This design was run with modified .lib files in place of the original ASAP7 PDK's. Gate delays, capacitances and power were changed (see the excerpt below), so these are not the results of the original ASAP7. The PDK's .lef, .gds and wire RC files are unchanged.

--- src/rtl/mem_stage_ctrl.sv ---
// mem_stage_ctrl: MEM-stage controller for the 5-stage MIPS pipeline.
//
// Takes the EX/MEM pipeline register outputs and, for loads and stores, runs a
// variable-latency req/ack handshake with the data memory. The rest of the
// pipeline is held while an access is outstanding. A stuck access is aborted
// after a bounded number of cycles. The block also registers the MEM/WB fields
// used by write-back and forwarding.
//
// Ports:
//   clk, reset                  clock, asynchronous active-high reset
//   MemReadM, MemWriteM         load / store in MEM
//   MemtoRegM, RegWriteM        write-back controls from EX/MEM
//   ALUResultM, ReadDataM       address or ALU result, store data
//   RegisterDstM                destination register
//   dmem_req/we/addr/wdata      registered data-memory request
//   dmem_ack, dmem_rdata        memory completion and load data (same cycle)
//   StallM                      combinational hold for PC/IF/ID/EX/EX-MEM
//   RegWriteW, MemtoRegW,
//   ALUResultW, MemDataW,
//   RegisterDstW                MEM/WB pipeline register
//   AlignErr, BusErr            one-cycle pulses: misaligned drop, timeout abort
module mem_stage_ctrl #(
    parameter int unsigned TIMEOUT     = 16,
    parameter int unsigned ALIGN_CHECK = 1
) (
    input  logic        clk,
    input  logic        reset,
    input  logic        MemReadM,
    input  logic        MemWriteM,
    input  logic        MemtoRegM,
    input  logic        RegWriteM,
    input  logic [31:0] ALUResultM,
    input  logic [31:0] ReadDataM,
    input  logic [4:0]  RegisterDstM,
    output logic        dmem_req,
    output logic        dmem_we,
    output logic [31:0] dmem_addr,
    output logic [31:0] dmem_wdata,
    input  logic        dmem_ack,
    input  logic [31:0] dmem_rdata,
    output logic        StallM,
    output logic        RegWriteW,
    output logic        MemtoRegW,
    output logic [31:0] ALUResultW,
    output logic [31:0] MemDataW,
    output logic [4:0]  RegisterDstW,
    output logic        AlignErr,
    output logic        BusErr
);

    localparam int unsigned CntW = (TIMEOUT > 2) ? $clog2(TIMEOUT) : 1;
    localparam logic [CntW-1:0] CntLast = CntW'(TIMEOUT - 1);

    typedef enum logic [0:0] {StIdle, StBusy} state_e;

    state_e          state_q, state_d;
    logic [CntW-1:0] cnt_q, cnt_d;
    logic            req_q, req_d;
    logic            we_q, we_d;
    logic [31:0]     addr_q, addr_d;
    logic [31:0]     wdata_q, wdata_d;
    logic            regwrite_q, regwrite_d;
    logic            memtoreg_q, memtoreg_d;
    logic [31:0]     aluresult_q, aluresult_d;
    logic [31:0]     memdata_q, memdata_d;
    logic [4:0]      dst_q, dst_d;
    logic            align_err_q, align_err_d;
    logic            bus_err_q, bus_err_d;
    logic            stall;

    logic memop;
    logic bad;
    logic is_load;

    assign memop   = MemReadM | MemWriteM;
    assign bad     = (ALIGN_CHECK != 0) && memop && (ALUResultM[1:0] != 2'b00);
    // Read+write together behaves as a store, so it never returns load data.
    assign is_load = MemReadM & ~MemWriteM;

    always_comb begin
        state_d     = state_q;
        cnt_d       = cnt_q;
        req_d       = req_q;
        we_d        = we_q;
        addr_d      = addr_q;
        wdata_d     = wdata_q;
        // MEM/WB defaults to a bubble; only completed instructions overwrite it.
        regwrite_d  = 1'b0;
        memtoreg_d  = 1'b0;
        aluresult_d = '0;
        memdata_d   = '0;
        dst_d       = '0;
        align_err_d = 1'b0;
        bus_err_d   = 1'b0;
        stall       = 1'b0;

        case (state_q)
            StIdle: begin
                if (!memop) begin
                    regwrite_d  = RegWriteM;
                    memtoreg_d  = MemtoRegM;
                    aluresult_d = ALUResultM;
                    dst_d       = RegisterDstM;
                end else if (bad) begin
                    align_err_d = 1'b1;
                end else begin
                    stall   = 1'b1;
                    req_d   = 1'b1;
                    we_d    = MemWriteM;
                    addr_d  = ALUResultM;
                    wdata_d = ReadDataM;
                    cnt_d   = '0;
                    state_d = StBusy;
                end
            end
            StBusy: begin
                if (dmem_ack) begin
                    regwrite_d  = RegWriteM;
                    memtoreg_d  = MemtoRegM;
                    aluresult_d = ALUResultM;
                    dst_d       = RegisterDstM;
                    memdata_d   = is_load ? dmem_rdata : 32'h0;
                    req_d       = 1'b0;
                    state_d     = StIdle;
                end else if (cnt_q == CntLast) begin
                    // Release the pipeline in the last cycle; the dropped
                    // instruction leaves a bubble and a BusErr pulse.
                    req_d     = 1'b0;
                    bus_err_d = 1'b1;
                    state_d   = StIdle;
                end else begin
                    stall = 1'b1;
                    cnt_d = cnt_q + 1'b1;
                end
            end
            default: begin
                state_d = StIdle;
                req_d   = 1'b0;
            end
        endcase
    end

    always_ff @(posedge clk or posedge reset) begin
        if (reset) begin
            state_q     <= StIdle;
            cnt_q       <= '0;
            req_q       <= 1'b0;
            we_q        <= 1'b0;
            addr_q      <= '0;
            wdata_q     <= '0;
            regwrite_q  <= 1'b0;
            memtoreg_q  <= 1'b0;
            aluresult_q <= '0;
            memdata_q   <= '0;
            dst_q       <= '0;
            align_err_q <= 1'b0;
            bus_err_q   <= 1'b0;
        end else begin
            state_q     <= state_d;
            cnt_q       <= cnt_d;
            req_q       <= req_d;
            we_q        <= we_d;
            addr_q      <= addr_d;
            wdata_q     <= wdata_d;
            regwrite_q  <= regwrite_d;
            memtoreg_q  <= memtoreg_d;
            aluresult_q <= aluresult_d;
            memdata_q   <= memdata_d;
            dst_q       <= dst_d;
            align_err_q <= align_err_d;
            bus_err_q   <= bus_err_d;
        end
    end

    assign dmem_req     = req_q;
    assign dmem_we      = we_q;
    assign dmem_addr    = addr_q;
    assign dmem_wdata   = wdata_q;
    assign StallM       = stall;
    assign RegWriteW    = regwrite_q;
    assign MemtoRegW    = memtoreg_q;
    assign ALUResultW   = aluresult_q;
    assign MemDataW     = memdata_q;
    assign RegisterDstW = dst_q;
    assign AlignErr     = align_err_q;
    assign BusErr       = bus_err_q;

endmodule

--- config.mk ---
export PLATFORM = asap7
export DESIGN_NAME = mem_stage_ctrl
export DESIGN_NICKNAME = d
export VERILOG_FILES = /design/src/rtl/mem_stage_ctrl.sv
export SDC_FILE = /design/constraint.sdc
export NUM_CORES = 1
export LEC_CHECK = 0
export BC_NLDM_LIB_FILES = /design/modified/asap7sc7p5t_AO_RVT_FF_nldm_211120.lib /design/modified/asap7sc7p5t_INVBUF_RVT_FF_nldm_220122.lib /design/modified/asap7sc7p5t_OA_RVT_FF_nldm_211120.lib /design/modified/asap7sc7p5t_SIMPLE_RVT_FF_nldm_211120.lib /design/modified/asap7sc7p5t_SEQ_RVT_FF_nldm_220123.lib
export BUFFER_PORTS_ARGS = -buffer_cell BUFx2_ASAP7_75t_R
export CAP_MARGIN = 20
export CORE_UTILIZATION = 30
export CORNER = BC
export CTS_CLUSTER_DIAMETER = 50
export DETAILED_ROUTE_END_ITERATION = 12
export REMOVE_ABC_BUFFERS = 1
export SLEW_MARGIN = 0
export SYNTH_ARGS = -nofsm -noshare
export SYNTH_HDL_FRONTEND = slang
export SYNTH_SLANG_ARGS = --single-unit
--- constraint.sdc ---
# times in ps, capacitances in fF
create_clock -name clk -period 548 [get_ports clk]
set_clock_uncertainty 15 [all_clocks]
set_input_delay 27.4 -clock clk [delete_from_list [all_inputs] [get_ports clk]]
set_output_delay 27.4 -clock clk [all_outputs]
set_load 10 [all_outputs]
--- asap7_excerpts/config.mk ---
# Excerpt of asap7/config.mk
# The design's config.mk overrides what is set with ?=.
export DONT_USE_CELLS          = *x1p*_ASAP7* *xp*_ASAP7*
export DONT_USE_CELLS          += SDF* ICG*
export IO_PLACER_H             ?= M4
export IO_PLACER_V             ?= M5
export MIN_ROUTING_LAYER       ?= M2
export MIN_CLK_ROUTING_LAYER   ?= M4
export MAX_ROUTING_LAYER       ?= M7
--- asap7_excerpts/tech.lef ---
# Excerpt of asap7/lef/asap7_tech_1x_201209.lef
LAYER M1
  TYPE ROUTING ;
  DIRECTION VERTICAL ;
  PITCH 0.036 ;
  WIDTH 0.018 ;
END M1
LAYER M2
  TYPE ROUTING ;
  DIRECTION HORIZONTAL ;
  WIDTH 0.018 ;
  PITCH 0.045 0.036 ;
END M2
LAYER M3
  TYPE ROUTING ;
  DIRECTION VERTICAL ;
  PITCH 0.036 ;
  WIDTH 0.018 ;
END M3
LAYER M4
  TYPE ROUTING ;
  DIRECTION HORIZONTAL ;
  PITCH 0.048 ;
  WIDTH 0.024 ;
END M4
LAYER M5
  TYPE ROUTING ;
  DIRECTION VERTICAL ;
  PITCH 0.048 ;
  WIDTH 0.024 ;
END M5
LAYER M6
  TYPE ROUTING ;
  DIRECTION HORIZONTAL ;
  PITCH 0.064 ;
  WIDTH 0.032 ;
END M6
LAYER M7
  TYPE ROUTING ;
  DIRECTION VERTICAL ;
  PITCH 0.064 ;
  WIDTH 0.032 ;
  TYPE ROUTING ;
  DIRECTION VERTICAL ;
END M7
# Excerpt of asap7/lef/asap7sc7p5t_28_R_1x_220121a.lef
SITE asap7sc7p5t
  CLASS CORE ;
  SIZE 0.054 BY 0.270 ;
END asap7sc7p5t
--- asap7_excerpts/setRC.tcl ---
# Excerpt of asap7/setRC.tcl
# Resistance in kohm and capacitance in fF, per um of wire. Final timing uses extracted values instead.
set_layer_rc -layer M2 -resistance 4.62311E-02 -capacitance 1.84542E-01
set_layer_rc -layer M3 -resistance 3.63251E-02 -capacitance 1.53955E-01
set_layer_rc -layer M4 -resistance 2.03083E-02 -capacitance 1.89434E-01
set_layer_rc -layer M5 -resistance 1.93005E-02 -capacitance 1.71593E-01
set_layer_rc -layer M6 -resistance 1.18619E-02 -capacitance 1.76146E-01
set_layer_rc -layer M7 -resistance 1.25311E-02 -capacitance 1.47030E-01
set_wire_rc -signal -resistance 3.23151E-02 -capacitance 1.73323E-01
set_wire_rc -clock -resistance 5.13971E-02 -capacitance 1.44549E-01
--- asap7_excerpts/modified/cells.lib ---
/* Modified .lib (not the original ASAP7 values) */
/* An excerpt, not the whole library; the values are the modified ones that the flow read. Cells:
   for some kinds of gate, the type with the most total area after synthesis. Some cells of the
   worst setup path after synthesis are included. Some of that path's arcs have their delay table,
   with only the index points near the path's slews and loads. Of an arc's conditions, only those
   that set its delay on the path are kept. The other tables are samples, cut to their first index
   points. Units and nominal conditions, the same in each file, are given once. Other cells,
   attributes and tables are omitted. */
/* /design/modified/asap7sc7p5t_AO_RVT_FF_nldm_211120.lib (modified) */
library (asap7sc7p5t_AO_RVT_FF_nldm_211120) {
  delay_model : table_lookup;
  capacitive_load_unit (1,ff);
  leakage_power_unit : "1pW";
  time_unit : "1ps";
  voltage_unit : "1V";
  nom_voltage : 0.77;
  lu_table_template (delay_template_7x7_x1) {
    variable_1 : input_net_transition;
    variable_2 : total_output_net_capacitance;
  }
  cell (AO21x1_ASAP7_75t_R) {
    area : 0.08748;
    leakage_power () {
      value : 86.936;
    }
    pin (Y) {
      direction : output;
      function : "(A1 * A2) + (B)";
      max_capacitance : 46.08;
    }
    pin (A1) {
      direction : input;
      capacitance : 0.688209;
    }
    pin (A2) {
      direction : input;
      capacitance : 0.703932;
    }
    pin (B) {
      direction : input;
      capacitance : 0.704254;
    }
  }
  cell (AO221x2_ASAP7_75t_R) {
    area : 0.16038;
    pin (Y) {
      direction : output;
      function : "(A1 * A2) + (B1 * B2) + (C)";
      max_capacitance : 92.16;
      timing () {
        related_pin : "A2";
        timing_sense : positive_unate;
        timing_type : combinational;
        when : "(A1 * !B1 * !B2 * !C)";
        cell_rise (delay_template_7x7_x1) {
          index_1 ("40, 80");
          index_2 ("1.44, 2.88");
          values ( \
            "55.6215, 60.9993", \
            "66.332, 71.8575" \
          );
        }
      }
    }
    pin (A1) {
      direction : input;
      capacitance : 0.581578;
    }
    pin (A2) {
      direction : input;
      capacitance : 0.543266;
    }
    pin (B1) {
      direction : input;
      capacitance : 0.633398;
    }
    pin (B2) {
      direction : input;
      capacitance : 0.596215;
    }
    pin (C) {
      direction : input;
      capacitance : 0.592738;
    }
  }
  cell (AOI22x1_ASAP7_75t_R) {
    area : 0.1458;
    pin (Y) {
      direction : output;
      function : "(!A1 * !B1) + (!A1 * !B2) + (!A2 * !B1) + (!A2 * !B2)";
      max_capacitance : 46.08;
      timing () {
        related_pin : "A2";
        timing_sense : negative_unate;
        timing_type : combinational;
        when : "(A1 * !B1 * B2)";
        cell_rise (delay_template_7x7_x1) {
          index_1 ("10, 20");
          index_2 ("1.44, 2.88, 5.76, 11.52");
          values ( \
            "21.5118, 28.4843, 42.2015, 69.1886", \
            "26.9663, 34.2654, 47.8098, 74.8735" \
          );
        }
      }
    }
    pin (A1) {
      direction : input;
      capacitance : 1.33079;
    }
    pin (A2) {
      direction : input;
      capacitance : 1.48181;
    }
    pin (B1) {
      direction : input;
      capacitance : 1.22454;
    }
    pin (B2) {
      direction : input;
      capacitance : 1.3859;
    }
  }
}
/* /design/modified/asap7sc7p5t_INVBUF_RVT_FF_nldm_220122.lib (modified) */
library (asap7sc7p5t_INVBUF_RVT_FF_nldm_211120) {
  lu_table_template (delay_template_7x7_x1) {
    variable_1 : input_net_transition;
    variable_2 : total_output_net_capacitance;
  }
  power_lut_template (power_template_7x7_x1) {
    variable_1 : input_transition_time;
    variable_2 : total_output_net_capacitance;
  }
  cell (BUFx2_ASAP7_75t_R) {
    area : 0.0729;
    leakage_power () {
      value : 133.947;
    }
    pin (Y) {
      direction : output;
      function : "A";
      max_capacitance : 92.16;
    }
    pin (A) {
      direction : input;
      capacitance : 0.888645;
    }
  }
  cell (BUFx3_ASAP7_75t_R) {
    area : 0.08748;
    pin (Y) {
      direction : output;
      function : "A";
      max_capacitance : 92.16;
      timing () {
        related_pin : "A";
        timing_sense : positive_unate;
        timing_type : combinational;
        cell_fall (delay_template_7x7_x1) {
          index_1 ("20, 40");
          index_2 ("5.76, 11.52");
          values ( \
            "23.3156, 28.6092", \
            "28.6315, 34.0293" \
          );
        }
      }
    }
    pin (A) {
      direction : input;
      capacitance : 1.06801;
    }
  }
  cell (INVx1_ASAP7_75t_R) {
    area : 0.04374;
    leakage_power () {
      value : 40.1179;
    }
    pin (Y) {
      direction : output;
      function : "!A";
      max_capacitance : 46.08;
      timing () {
        related_pin : "A";
        timing_sense : negative_unate;
        timing_type : combinational;
        cell_rise (delay_template_7x7_x1) {
          index_1 ("5, 10, 20");
          index_2 ("0.72, 1.44");
          values ( \
            "5.5599, 7.67398", \
            "7.14212, 9.4742", \
            "9.38125, 12.479" \
          );
        }
      }
      internal_power () {
        related_pin : "A";
        rise_power (power_template_7x7_x1) {
          index_1 ("5, 10, 20");
          index_2 ("0.72, 1.44");
          values ( \
            "0.132697, 0.136666", \
            "0.127764, 0.130153", \
            "0.129487, 0.130421" \
          );
        }
      }
    }
    pin (A) {
      direction : input;
      capacitance : 0.875156;
    }
  }
}
/* /design/modified/asap7sc7p5t_OA_RVT_FF_nldm_211120.lib (modified) */
library (asap7sc7p5t_OA_RVT_FF_nldm_211120) {
  lu_table_template (delay_template_7x7_x1) {
    variable_1 : input_net_transition;
    variable_2 : total_output_net_capacitance;
  }
  power_lut_template (power_template_7x7_x1) {
    variable_1 : input_transition_time;
    variable_2 : total_output_net_capacitance;
  }
  cell (OA21x2_ASAP7_75t_R) {
    area : 0.10206;
    leakage_power () {
      value : 119.577;
    }
    pin (Y) {
      direction : output;
      function : "(A1 * B) + (A2 * B)";
      max_capacitance : 92.16;
      timing () {
        related_pin : "B";
        timing_sense : positive_unate;
        timing_type : combinational;
        when : "(A1 * !A2)";
        cell_fall (delay_template_7x7_x1) {
          index_1 ("20, 40, 80");
          index_2 ("2.88, 5.76");
          values ( \
            "29.8903, 35.6739", \
            "36.9866, 42.9426", \
            "46.8861, 53.1169" \
          );
        }
      }
      internal_power () {
        related_pin : "B";
        when : "(!A1 * A2)";
        rise_power (power_template_7x7_x1) {
          index_1 ("5, 10, 20");
          index_2 ("1.44, 2.88");
          values ( \
            "0.274164, 0.286852", \
            "0.266714, 0.27856", \
            "0.260709, 0.269185" \
          );
        }
      }
    }
    pin (A1) {
      direction : input;
      capacitance : 0.853333;
    }
    pin (A2) {
      direction : input;
      capacitance : 0.894916;
    }
    pin (B) {
      direction : input;
      capacitance : 0.878123;
    }
  }
}
/* /design/modified/asap7sc7p5t_SIMPLE_RVT_FF_nldm_211120.lib (modified) */
library (asap7sc7p5t_SIMPLE_RVT_FF_nldm_250407) {
  lu_table_template (delay_template_7x7) {
    variable_1 : input_net_transition;
    variable_2 : total_output_net_capacitance;
  }
  cell (AND2x2_ASAP7_75t_R) {
    area : 0.08748;
    cell_leakage_power : 143.482;
    leakage_power () {
      value : 143.482;
    }
    pin (Y) {
      direction : output;
      function : "(A * B)";
      max_capacitance : 92.16;
      timing () {
        related_pin : "A";
        timing_sense : positive_unate;
        timing_type : combinational;
        cell_rise (delay_template_7x7) {
          index_1 ("5, 10");
          index_2 ("1.44, 2.88, 5.76");
          values ( \
            "18.7645, 21.9776, 27.5201", \
            "20.017, 23.227, 28.7622" \
          );
        }
      }
    }
    pin (A) {
      direction : input;
      capacitance : 0.667322;
    }
    pin (B) {
      direction : input;
      capacitance : 0.680873;
    }
  }
  cell (NAND2x1_ASAP7_75t_R) {
    area : 0.08748;
    cell_leakage_power : 146.046;
    leakage_power () {
      value : 146.046;
    }
    pin (Y) {
      direction : output;
      function : "(!A) + (!B)";
      max_capacitance : 46.08;
      timing () {
        related_pin : "A";
        timing_sense : negative_unate;
        timing_type : combinational;
        cell_rise (delay_template_7x7) {
          index_1 ("5, 10, 20");
          index_2 ("0.72, 1.44, 2.88");
          values ( \
            "8.60798, 10.8305, 15.1507", \
            "10.4273, 12.6631, 17.0127", \
            "13.6467, 16.3069, 20.828" \
          );
        }
      }
    }
    pin (A) {
      direction : input;
      capacitance : 1.67242;
    }
    pin (B) {
      direction : input;
      capacitance : 1.67485;
    }
  }
  cell (NOR2x1_ASAP7_75t_R) {
    area : 0.08748;
    cell_leakage_power : 66.057;
    leakage_power () {
      value : 66.057;
    }
    pin (Y) {
      direction : output;
      function : "(!A * !B)";
      max_capacitance : 46.08;
      timing () {
        related_pin : "A";
        timing_sense : negative_unate;
        timing_type : combinational;
        cell_rise (delay_template_7x7) {
          index_1 ("5, 10, 20");
          index_2 ("0.72, 1.44, 2.88");
          values ( \
            "9.47291, 12.1103, 17.2688", \
            "11.1745, 13.896, 19.0803", \
            "13.3666, 16.6115, 22.372" \
          );
        }
      }
    }
    pin (A) {
      direction : input;
      capacitance : 1.50343;
    }
    pin (B) {
      direction : input;
      capacitance : 1.52378;
    }
  }
  cell (OR4x1_ASAP7_75t_R) {
    area : 0.10206;
    cell_leakage_power : 110.63;
    leakage_power () {
      value : 110.63;
    }
    pin (Y) {
      direction : output;
      function : "(A) + (B) + (C) + (D)";
      max_capacitance : 46.08;
      timing () {
        related_pin : "A";
        timing_sense : positive_unate;
        timing_type : combinational;
        cell_rise (delay_template_7x7) {
          index_1 ("5, 10");
          index_2 ("0.72, 1.44");
          values ( \
            "19.1313, 23.0814", \
            "21.8648, 25.8197" \
          );
        }
      }
    }
    pin (A) {
      direction : input;
      capacitance : 0.742331;
    }
    pin (B) {
      direction : input;
      capacitance : 0.693419;
    }
    pin (C) {
      direction : input;
      capacitance : 0.691937;
    }
    pin (D) {
      direction : input;
      capacitance : 0.712401;
    }
  }
  cell (TIEHIx1_ASAP7_75t_R) {
    area : 0.04374;
    cell_leakage_power : 1.03782;
    leakage_power () {
      value : 1.03782;
    }
    pin (H) {
      direction : output;
      function : "1";
    }
  }
}
/* /design/modified/asap7sc7p5t_SEQ_RVT_FF_nldm_220123.lib (modified) */
library (asap7sc7p5t_SEQ_RVT_FF_nldm_220123) {
  lu_table_template (delay_template_7x7) {
    variable_1 : input_net_transition;
    variable_2 : total_output_net_capacitance;
  }
  power_lut_template (passive_power_template_7x1) {
    variable_1 : input_transition_time;
  }
  cell (DFFASRHQNx1_ASAP7_75t_R) {
    area : 0.37908;
    leakage_power () {
      value : 249.779;
    }
    pin (QN) {
      direction : output;
      function : "IQN";
      max_capacitance : 46.08;
      timing () {
        related_pin : "CLK";
        timing_sense : non_unate;
        timing_type : rising_edge;
        cell_fall (delay_template_7x7) {
          index_1 ("5, 10");
          index_2 ("2.88, 5.76, 11.52");
          values ( \
            "74.343, 89.6599, 114.362", \
            "76.7883, 92.1006, 116.802" \
          );
        }
      }
    }
    pin (CLK) {
      direction : input;
      capacitance : 0.719507;
      internal_power () {
        when : "(!D * !RESETN * !SETN * !QN)";
        rise_power (passive_power_template_7x1) {
          index_1 ("5, 10, 20");
          values ( \
            "0.54189, 0.534049, 0.526455" \
          );
        }
      }
    }
    pin (D) {
      direction : input;
      capacitance : 0.891503;
    }
    pin (RESETN) {
      direction : input;
      capacitance : 1.14816;
    }
    pin (SETN) {
      direction : input;
      capacitance : 1.66518;
    }
    ff (IQN,IQNN) {
      clear : "!SETN";
      clocked_on : "CLK";
      next_state : "!D";
      preset : "!RESETN";
    }
  }
}
Results with the modified .lib:
# --- The excerpt's cells in the synthesized netlist ---
synth_cells_by_type:
  columns: ["cell_type", "count", "area_um2"]
  rows:
  - ["DFFASRHQNx1", 144, 54.588]
  - ["OA21x2", 105, 10.716]
  - ["INVx1", 150, 6.561]
  - ["AO21x1", 65, 5.686]
  - ["AND2x2", 36, 3.149]
  - ["BUFx2", 31, 2.260]
  - ["OR4x1", 3, 0.306]
  - ["NOR2x1", 3, 0.262]
  - ["AO221x2", 1, 0.160]
  - ["AOI22x1", 1, 0.146]
  - ["BUFx3", 1, 0.087]
  - ["NAND2x1", 1, 0.087]
  - ["TIEHIx1", 1, 0.044]
  - ["types not in the excerpt (8)", 10, 1.166]
  - ["total", 552, 85.220]

# --- Slew, load and delay along the worst setup path after synthesis ---
# OpenSTA, ideal clock, no wires.
synth_launch:
  path_type: "register -> register"
  launch_clk_at_ps: 0.0
synth_arcs:
  columns: ["cell_type", "arc", "edges", "input_transition_ps", "load_fF", "arc_delay_ps"]
  rows:
  - ["DFFASRHQNx1", "CLK->QN", "rise->fall", 0.0, 7.65, 95.3]
  - ["OA21x2", "B->Y", "fall->fall", 78.0, 4.52, 49.9]
  - ["BUFx3", "A->Y", "fall->fall", 24.6, 8.55, 27.1]
  - ["AOI22x1", "A2->Y", "fall->rise", 19.3, 3.16, 35.2]
  - ["AO221x2", "A2->Y", "rise->rise", 55.7, 0.89, 57.8]
synth_capture:
  arrival_ps: 265.3
  required_ps: 508.1
  path_slack_ps: 242.8

Results with the modified .lib:
==> impl_metrics.py <==
metrics = {
    "floorplan": {
        "initial_core_util_pct": 30.3,
        "coreArea_um2": 281,
        "die_y_um": 18.9,
        "dieWidth_um": 18.9,
        "ios": 248,
        "dieArea_um2": 355,
        "num_rows": 62,
    },
    "clock_tree": {
        "clock-sinks": 144,
        "clk_path_buf_depth": 2,
        "clkTransAtPathRegs_ps": 18,
        "htree_levels": 4,
        "clk_latency_ps": 84,
        "post_cts_resized": 0,
        "cts_buffers": 17,
        "cts_root_buf": "BUFx4",
        "tritoncts": "built",
    },
    "place": {
        "port_buffers": 247,
        "dp_hpwl_um": 1470,
        "pre_cts_ws_ps": 193,
        "gp_congestion": 0.541,
    },
    "global_route": {
        "overflow": 0,
        "grt_use_m4_pct": 2.56,
        "m2_usage_pct": 14.5,
        "grt_most_used_layer": "M3",
        "grtUsagem3_pct": 17.0,
        "grt_use_total_pct": 7.72,
        "grt_pass1_vias": 7127,
        "grt_pass1_wl_um": 3480,
        "grt_start_max_net_pins": 66,
    },
    "cells_and_area": {
        "seqCellArea_um2": 54.6,
        "drive_gt1_share_pct": 63.8,
        "fill_cells": 1314,
        "multi_input_area_um2": 21.8,
        "area_growth_pct": 77.4,
        "diodes": 0,
        "nets": 1516,
    },
    "timing": {
        "tns_ps": 0,
        "whs_ps": -14.9,
        "finalCritPeriodShare_pct": 72.9,
        "relSlewSlack_pct": 16.6,
        "min_period_ps": 400,
        "timing.fmax_ghz": 2.50,
        "finalSetupViolations": 0,
        "fin_ws_ps": 148,
        "worst_slew_pin_slew_ps": 267,
        "finalMaxSlewViolations": 0,
        "rsz0062_at_grt": "no",
        "hold_viol_final": 33,
    },
    "logic_synthesis": {
        "synth-xor-area-share_pct": 0,
        "yosysTopAreaCell": "DFFASRHQNx1",
        "yosys_warnings": 1,
        "synth_seq_area_share_pct": 64.1,
        "synth_comb_area_leader": "compound AO/OA/AOI/OAI gates",
        "syn_area_um2": 85.2,
        "synth_fa_ha_area_share_pct": 0,
        "netlist_instances": 552,
        "synth_top_area_share_pct": 64.1,
        "synth_simple_gate_area_share_pct": 5.42,
        "ys_top_cells_by_area": "DFFASRHQNx1 64%, OA21x2 13%, INVx1 7.7%",
        "avgSynthCellArea_um2": 0.154,
        "synth-compound-area-share_pct": 20.0,
        "ys_ff_latch": 144,
        "synth.distinct_cells": 21,
    },
    "drt": {
        "dr.pass1.iters": 4,
        "route.m4.wl_um": 189,
        "final_antenna_net_count": 0,
        "drtIter0Drc": 142,
        "viasPerCell": 5.44,
        "vias": 8393,
        "route.m3.wl_um": 1380,
        "routed_wl_um": 2550,
        "drc": 0,
        "wl_m2_um": 813,
        "wire_per_inst_um": 1.65,
    },
    "setup_path": {
        "r2r_start": "state_q$_DFF_PP0_",
        "path_class": "register to register",
        "r2r_setup_slack_ps": 148,
        "worst_r2r_path_depth": 5,
        "cp-start-kind": "register",
        "cp_data_arrival_time_ps": 444,
        "worst_setup_path_end_kind": "register",
        "required_ps": 593,
        "cp_max_fo": 49,
        "rr_endpoint": "dmem_we$_DFFE_PP0P_",
    },
    "worst_hold_path": {
        "hold_start": "ReadDataM[23]",
        "hold_class": "primary input to register",
        "hold_path_end": "dmem_wdata[23]$_DFFE_PP0P_",
        "hold_depth": 5,
    },
    "pwr": {
        "power.switching_uw": 601,
        "p_int_mw": 1.13,
        "cellLeakagePower_nw": 104,
        "seq_power_share_pct": 35.8,
        "clkPwrFrac_pct": 28.5,
        "p_per_area_nw_per_um2": 11500,
        "ir_drop_mv": 3.55,
        "finalPower_mw": 1.73,
        "comb_power_share_pct": 35.8,
        "netSwitchingFraction_pct": 34.7,
    },
    "run_status": {
        "violations": "hold timing",
        "status": "complete, but fails checks",
    },
    "flow_run": {
        "maxCapViolCount": 0,
    },
}
state kept, by name (all words and copies together) (netlist names), 4 cells and up:
register      flops
ALUResultW       32
MemDataW         32
dmem_addr        32
dmem_wdata       32
RegisterDstW      5
cnt_q             4
per-layer routing:
metal  vias up  share of wire, %
M4         198               7.4
M3         505                54
M2        4444                32
M6           0                 0
M1        3246                 -
M7           -                 0
M5           0               6.6
synth_stat cells:
master / instances
OR3x4: 1
AO211x2: 1
AND3x1: 3
TIEHIx1: 1
INVx1: 150
OR4x1: 3
AOI22x1: 1
OR2x2: 1
AND4x1: 1
OAI21x1: 1
AND2x2: 36
DFFASRHQNx1: 144
NAND2x1: 1
BUFx3: 1
AND4x2: 1
AO221x2: 1
AND5x1: 1
NOR2x1: 3
BUFx2: 31
OA21x2: 105
AO21x1: 65
cell type report:
cell class                      instances  area share [%]
Clock buffer                           19            2.54
Clock inverter                         12           0.685
Inverter                              150            4.36
Multi-Input combinational cell        225            14.4
Sequential cell                       144            36.1
Tap cell                              124            2.39
Tie cell                              144            4.17
Timing Repair Buffer                  726            35.3
stage by stage:
step                      cell area, um2  std cells  utilization (%)
after floorplan                     89.1        663                -
after global placement               112       1039             39.8
after detailed placement             112       1039             39.8
after CTS                            132       1285             47.1
after global routing                 151       1544             53.8
final                                151       1544             53.8
timing repair:
item                                   CTS  global route
hold buffers                           215           259
endpoints found under the hold margin  189           144
setup buffers                            0             0
critical path: stages, from the launching register on:
cell and delay [ps]:
DFFASRHQNx1 106, OA21x2 55, NAND2x2 44, BUFx24 39, OA21x2 49, BUFx2 17
cells by family (layout without fill, tap and decap cells):
logic type	after synthesis	count (layout)
buffers and inverters	182	907
flip-flops	144	144
AO/OA/AOI/OAI	174	174
other	1	144
AND/OR/NAND/NOR	51	51
worst max path at each step:
stage | to | from
final | dmem_we$_DFFE_PP0P_ | state_q$_DFF_PP0_
after floorplan | dmem_addr[10]$_DFFE_PP0P_ | ALUResultM[0]
after global placement | dmem_wdata[6]$_DFFE_PP0P_ | state_q$_DFF_PP0_
after detailed placement | dmem_wdata[26]$_DFFE_PP0P_ | state_q$_DFF_PP0_
after global routing | StallM | cnt_q[3]$_DFFE_PP0P_
after CTS | StallM | cnt_q[0]$_DFFE_PP0P_
power groups by stage:
stage / Clock [mW] / Combinational, mW / Sequential (mW)
3_5_place_dp: 0 / 0.502 / 0.633
2_1_floorplan: 0 / 0.384 / 0.637
5_1_grt: 0.509 / 0.636 / 0.622
4_1_cts: 0.498 / 0.546 / 0.620
6_report: 0.493 / 0.620 / 0.619
3_3_place_gp: 0 / 0.501 / 0.632
placed cells by master, fill, tap and decap left out, drive strengths merged:
cell | synthesis | routed
AND2 | 36 | 36
AND3 | 3 | 3
AND4 | 2 | 2
AND5 | 1 | 1
AO21 | 65 | 65
AO211 | 1 | 1
AO221 | 1 | 1
AOI22 | 1 | 1
BUF | 32 | 745
DFFASRHQN | 144 | 144
INV | 150 | 162
NAND2 | 1 | 1
NOR2 | 3 | 3
OA21 | 105 | 105
OAI21 | 1 | 1
OR2 | 1 | 1
OR3 | 1 | 1
OR4 | 3 | 3
TIEHI | 1 | 144
(Power assumes the default switching activity.)
